===== src/rtl/apxm_pkg.sv =====
// apxm_pkg: shared widths, LSB mask helper and saturation limits
// for the apxm_mult_pipe approximate multiplier slice.
package apxm_pkg;

  localparam int DEF_W     = 24;
  localparam int DEF_OUT_W = 32;
  localparam int DEF_CW    = 5;
  localparam int DEF_SHW   = 6;

  localparam logic [DEF_OUT_W-1:0] SAT_MAX =
    {1'b0, {(DEF_OUT_W-1){1'b1}}};
  localparam logic [DEF_OUT_W-1:0] SAT_MIN =
    {1'b1, {(DEF_OUT_W-1){1'b0}}};

  // Ones everywhere except the cut LSBs; a cut of W or more clears all.
  function automatic logic [DEF_W-1:0] lsb_mask(
    input logic [DEF_CW-1:0] cut
  );
    logic [DEF_W-1:0] m;
    m = {DEF_W{1'b1}} << cut;
    if (int'(cut) >= DEF_W) m = '0;
    return m;
  endfunction

endpackage


===== src/rtl/apxm_operand_mask.sv =====
// apxm_operand_mask: zeroes the cut LSBs of one operand,
// clamping to an all-zero operand when the cut reaches W.
module apxm_operand_mask
  import apxm_pkg::*;
#(
  parameter int W  = DEF_W,
  parameter int CW = DEF_CW
) (
  input  logic [W-1:0]  i_op,
  input  logic [CW-1:0] i_cut,
  output logic [W-1:0]  o_op
);

  logic [W-1:0] w_mask;

  always_comb begin
    w_mask = {W{1'b1}} << i_cut;
    if (int'(i_cut) >= W) w_mask = '0;
  end

  assign o_op = i_op & w_mask;

endmodule


===== src/rtl/apxm_mult_pipe.sv =====
// apxm_mult_pipe: 3-stage approximate signed multiplier with cut/shift.
// Define APXM_SAT_EN to saturate the result instead of wrapping.
module apxm_mult_pipe
  import apxm_pkg::*;
#(
  parameter int W     = DEF_W,
  parameter int OUT_W = DEF_OUT_W,
  parameter int CW    = DEF_CW,
  parameter int SHW   = DEF_SHW
) (
  input  logic             clk,
  input  logic             rstP,
  input  logic             flush,
  input  logic             in_valid,
  output logic             in_ready,
  input  logic [W-1:0]     a_in,
  input  logic [W-1:0]     b_in,
  input  logic [CW-1:0]    a_cut,
  input  logic [CW-1:0]    b_cut,
  input  logic [SHW-1:0]   shr,
  output logic             out_valid,
  input  logic             out_ready,
  output logic [OUT_W-1:0] p_out,
  output logic             busy
);

  localparam int PW = 2 * W;

  logic                    r_v1;
  logic                    r_v2;
  logic                    r_v3;
  logic signed [W-1:0]     r_a1;
  logic signed [W-1:0]     r_b1;
  logic [SHW-1:0]          r_sh1;
  logic signed [PW-1:0]    r_p2;
  logic [SHW-1:0]          r_sh2;
  logic [OUT_W-1:0]        r_p3;

  logic                    w_s1_ld;
  logic                    w_s2_ld;
  logic                    w_s3_ld;
  logic                    w_acc;
  logic [W-1:0]            w_a_m;
  logic [W-1:0]            w_b_m;
  logic signed [PW-1:0]    w_prod;
  logic [OUT_W-1:0]        w_res;

  // Each stage may advance whenever the stage after it can take its data.
  assign w_s3_ld  = !r_v3 || out_ready;
  assign w_s2_ld  = !r_v2 || w_s3_ld;
  assign w_s1_ld  = !r_v1 || w_s2_ld;
  assign in_ready = w_s1_ld && !flush && !rstP;
  assign w_acc    = in_valid && in_ready;

  assign out_valid = r_v3;
  assign p_out     = r_p3;
  assign busy      = r_v1 || r_v2 || r_v3;

  apxm_operand_mask #(
    .W  (W),
    .CW (CW)
  ) u_mask_a (
    .i_op  (a_in),
    .i_cut (a_cut),
    .o_op  (w_a_m)
  );

  apxm_operand_mask #(
    .W  (W),
    .CW (CW)
  ) u_mask_b (
    .i_op  (b_in),
    .i_cut (b_cut),
    .o_op  (w_b_m)
  );

  assign w_prod = r_a1 * r_b1;

`ifdef APXM_SAT_EN
  localparam logic [OUT_W-1:0] L_MAX =
    {1'b0, {(OUT_W-1){1'b1}}};
  localparam logic [OUT_W-1:0] L_MIN =
    {1'b1, {(OUT_W-1){1'b0}}};

  logic signed [PW-1:0]   w_shf;
  logic [PW-OUT_W:0]      w_hi;

  // In range when every bit above the OUT_W sign bit matches it.
  always_comb begin
    w_shf = r_p2 >>> r_sh2;
    if (int'(r_sh2) >= PW) w_shf = {PW{r_p2[PW-1]}};
    w_hi = w_shf[PW-1:OUT_W-1];
    if ((&w_hi) || !(|w_hi)) w_res = w_shf[OUT_W-1:0];
    else if (w_shf[PW-1])    w_res = L_MIN;
    else                     w_res = L_MAX;
  end
`else
  always_comb begin
    w_res = OUT_W'(r_p2 >>> r_sh2);
    if (int'(r_sh2) >= PW) w_res = {OUT_W{r_p2[PW-1]}};
  end
`endif

  always_ff @(posedge clk or posedge rstP) begin
    if (rstP) begin
      r_v1 <= 1'b0;
      r_v2 <= 1'b0;
      r_v3 <= 1'b0;
    end else if (flush) begin
      r_v1 <= 1'b0;
      r_v2 <= 1'b0;
      r_v3 <= 1'b0;
    end else begin
      if (w_s1_ld) r_v1 <= w_acc;
      if (w_s2_ld) r_v2 <= r_v1;
      if (w_s3_ld) r_v3 <= r_v2;
    end
  end

  always_ff @(posedge clk or posedge rstP) begin
    if (rstP) begin
      r_a1  <= '0;
      r_b1  <= '0;
      r_sh1 <= '0;
    end else if (!flush && w_s1_ld && w_acc) begin
      r_a1  <= w_a_m;
      r_b1  <= w_b_m;
      r_sh1 <= shr;
    end
  end

  always_ff @(posedge clk or posedge rstP) begin
    if (rstP) begin
      r_p2  <= '0;
      r_sh2 <= '0;
    end else if (!flush && w_s2_ld && r_v1) begin
      r_p2  <= w_prod;
      r_sh2 <= r_sh1;
    end
  end

  always_ff @(posedge clk or posedge rstP) begin
    if (rstP) begin
      r_p3 <= '0;
    end else if (!flush && w_s3_ld && r_v2) begin
      r_p3 <= w_res;
    end
  end

endmodule

===== config.mk =====
export PLATFORM = ihp-sg13g2
export DESIGN_NAME = apxm_mult_pipe
export DESIGN_NICKNAME = d
export VERILOG_FILES = /design/src/rtl/apxm_pkg.sv /design/src/rtl/apxm_operand_mask.sv /design/src/rtl/apxm_mult_pipe.sv
export SDC_FILE = /design/constraint.sdc
export NUM_CORES = 2
export LEC_CHECK = 0
export BUFFER_PORTS_ARGS = -buffer_cell sg13g2_buf_2
export CORE_MARGIN = 35
export CORE_UTILIZATION = 40
export DETAILED_ROUTE_END_ITERATION = 7
export SLEW_MARGIN = 20
export SYNTH_ARGS = -nofsm -noshare
export SYNTH_HDL_FRONTEND = slang
export SYNTH_SLANG_ARGS = --single-unit

===== constraint.sdc =====
create_clock -name clk -period 5.9 [get_ports clk]
set_input_delay 0.59 -clock clk [delete_from_list [all_inputs] [get_ports clk]]
set_output_delay 0.59 -clock clk [all_outputs]
set_load 0.1 [all_outputs]

==> impl_metrics.yaml <==
status:
  status: "complete, but fails checks"
  violations: "fanout limit"
detailed_routing:
  metal2Wirelength_um: 79400
  viasPerCell: 6.38
  routed-via-count: 41200
  wl_per_cell_um: 26.0
  drcViolationCount: 0
  metal3_length_um: 80400
  dr_wl_metal4_um: 8090
  drt_iter0_drc: 2452
  drt-total-wl_um: 168000
  drtPass1Iterations: 5
  ant_nets: 0
clock_network:
  clock_sinks: 143
  cts_tree: "done"
  clkTransAtPathRegs_ns: 0.02
  clock_latency_ns: 0.32
  htreeDepth: 5
  cts-root-buf: "buf_16"
  cts_buffers: 49
  ctsLongestPathBuffers: 3
floorplan:
  dieArea_mm2: 0.241
  row_count: 110
  die-width_um: 491
  n_tap_cell: 0
  fp.dieH_um: 491
  num_io_pins: 104
  initial_core_util: 0.405
  core-area_mm2: 0.175
timing:
  fmax_mhz: 180
  hold_viol: 0
  drv_fanout: 1
  worstMarginPinSlew_ns: 0.670
  min_period_ns: 5.55
  timing.hold.ws_ns: 0.281
  drv_slew: 0
  relSlewSlack: 0.733
  fin_skew_ns: 0.0205
  setup_viol: 0
  finalCritPeriodShare: 0.941
  fin_tns_setup_ns: 0
grt:
  overflow: 0
  grt_pass1_wl_um: 252000
  first_global_vias: 38800
  grt_usage: 0.0855
  grt_antenna_before_repair: 0
  grt_start_max_net_pins: 17
yosys:
  synth_top_area_frac: 0.187
  synth.avg_cell_area_um2: 11.4
  synth.area.top_cells: "xnor2_1 (19%), nand2_1 (11%), dfrbpq_1 (9.9%)"
  ys_types: 38
  yosysTopAreaCell: "xnor2_1"
  synthCells: 6226
  ys_seq_area_frac: 0.0990
  ys_ff_latch: 143
  yosysWarningCount: 1
  netlist_area_mm2: 0.0707
  synth_nets: 6295
worst_hold_path:
  min_from: "p_out[24]"
  holdPathEnd: "p_out[24]"
  hold_depth: 2
  holdCritPathClass: "flip-flop to flip-flop"
place:
  port_buffers: 103
  placed_cell_area_mm2: 0.0691
  place_inst: 6259
  gp_congestion: 0.528
  dp_hpwl_um: 144000
critical_path:
  r2r_start: "r_a1[5]"
  critical-path-slowest-cell: "xnor2_1"
  crit_fanout: 8
  crit_path_frequent_cell: "o21ai_1"
  cp_slowest_stage_delay_ns: 0.23
  r2r_end: "r_p2[47]"
  critPathLaunchType: "flip-flop"
  cp.required_ns: 6.09
  arrival_ns: 5.74
  crit_type: "flip-flop to flip-flop"
  regToRegSetupSlack_ns: 0.35
  r2r_cells: 37
  critical_path.endpoint_type: "flip-flop"
finish:
  drive_above_1_share: 0.0506
  fin_nets: 6516
  area_delta_synth_final_pct: 2.75
  fin_util: 0.416
  final_area_mm2: 0.0727
  fin_cells: 6460
  num_antenna_cells: 0
power:
  p_per_area_mw_per_mm2: 184
  total_leakage_power_nw: 6660
  ir_drop_uv: 22000
flow_run:
  maxCapViolations: 0
[report_power, final]
| part | switching, mW | internal (mW) |
|---|---|---|
| clock network | 0.448 | 1.21 |
| logic | 5.76 | 4.01 |
| registers | 0.193 | 1.73 |
| total | 6.40 | 6.94 |
[cells in the mapped netlist]
master       n
buf_2       82
inv_2        1
nand2b_1   105
nor4_1      12
or4_1        8
nor3_1      83
nand2_1   1099
a221oi_1    52
and3_1      34
buf_1      382
xor2_1     261
nor2b_1     64
a22oi_1    142
or3_1       36
a21oi_1    381
nor2_1     399
or2_1      115
nor2_2       2
a21oi_2      8
nor4_2       2
mux2_1     236
nand2_2      3
buf_8       66
nand3_1    158
and2_1     145
buf_4       60
inv_1      164
nor3_2       1
and4_1      18
mux4_1      12
xnor2_1    913
dfrbpq_1   143
nor2b_2      1
nand3b_1    24
a21o_1     124
buf_16      15
nand4_1    151
o21ai_1    724
[area by class of cell]
| type | count | area [um^2] |
|---|---|---|
| Timing Repair Buffer | 775 | 6150 |
| Sequential cell | 143 | 7020 |
| Clock buffer | 49 | 2220 |
| Multi-Input combinational cell | 5313 | 56300 |
| Clock inverter | 15 | 81.6 |
| Fill cell | 11400 | 102000 |
| Inverter | 165 | 900 |
[layout by cell type (no fill, tap or decap), types with 34 or more instances in the layout]
cell	count
a22oi_1	142
and2_1	145
nor2_1	397
nand2b_1	105
dfrbpq_1	135
inv_1	179
nor3_1	81
mux2_1	236
a221oi_1	52
xnor2_1	913
and3_1	34
buf_1	541
nand3_1	158
a21o_1	123
nand4_1	151
a21oi_1	369
buf_16	49
or2_1	115
nand2_1	1099
buf_2	220
nor2b_1	64
o21ai_1	724
or3_1	36
xor2_1	261
[stage by stage]
step	setup slack (ns)	total power, mW
3_5_place_dp	0.0975	11.5
4_1_cts	0.0630	13.1
2_1_floorplan	1.13	9.82
5_1_grt	-0.0791	14.5
3_3_place_gp	0.145	11.3
6_report	0.350	13.4
[worst max-delay path by stage]
| stage | startpoint | endpoint | slack [ns] | cells past startpoint |
|---|---|---|---|---|
| after global placement | r_b1[2] | r_p2[47] | 0.14 | 37 |
| after floorplan | r_a1[6] | r_p2[47] | 1.13 | 40 |
| after CTS | r_b1[2] | r_p2[47] | 0.06 | 37 |
| after detailed placement | r_b1[2] | r_p2[47] | 0.1 | 37 |
| final | r_a1[5] | r_p2[47] | 0.35 | 37 |
| after global routing | r_b1[4] | r_p2[47] | -0.08 | 37 |
[sequential cells by signal (all words and copies together), names as in the netlist]
register / flops
r_v2: 1
out_valid: 1
r_sh1: 6
r_sh2: 6
r_v1: 1
r_p2: 48
p_out: 32
r_a1: 24
r_b1: 24
[worst max-delay path, delay by kind of cell, from the launching register on]
family          cells  cell delay (ns)
compound gates     20             2.57
xor+xnor            6             1.00
simple gates        6             0.79
buf+inv             3             0.56
mux                 2             0.28
flops               1             0.21
[repair_timing]
| action | 4_1_cts | 5_1_grt |
|---|---|---|
| setup buffers | 0 | 137 |
| setup endpoints to repair | 0 | 5 |
| resized for setup | 0 | 65 |
| hold buffers | 0 | 0 |
[cells by family after synthesis]
family / count (synthesis) / synth area share
simple gates: 2460 / 0.289
flops: 143 / 0.0990
mux: 248 / 0.0670
xor+xnor: 1174 / 0.241
compound gates: 1431 / 0.198
buf+inv: 770 / 0.106
[per-layer routing]
layer	vias up	GRT usage	share of wire
Metal1	21300	-	-
Metal2	18600	0.190	0.47
Metal5	-	0.000236	0.0011
Metal4	8	0.00290	0.048
Metal3	1234	0.152	0.48
No activity file was read; power rests on OpenSTA's default activity.
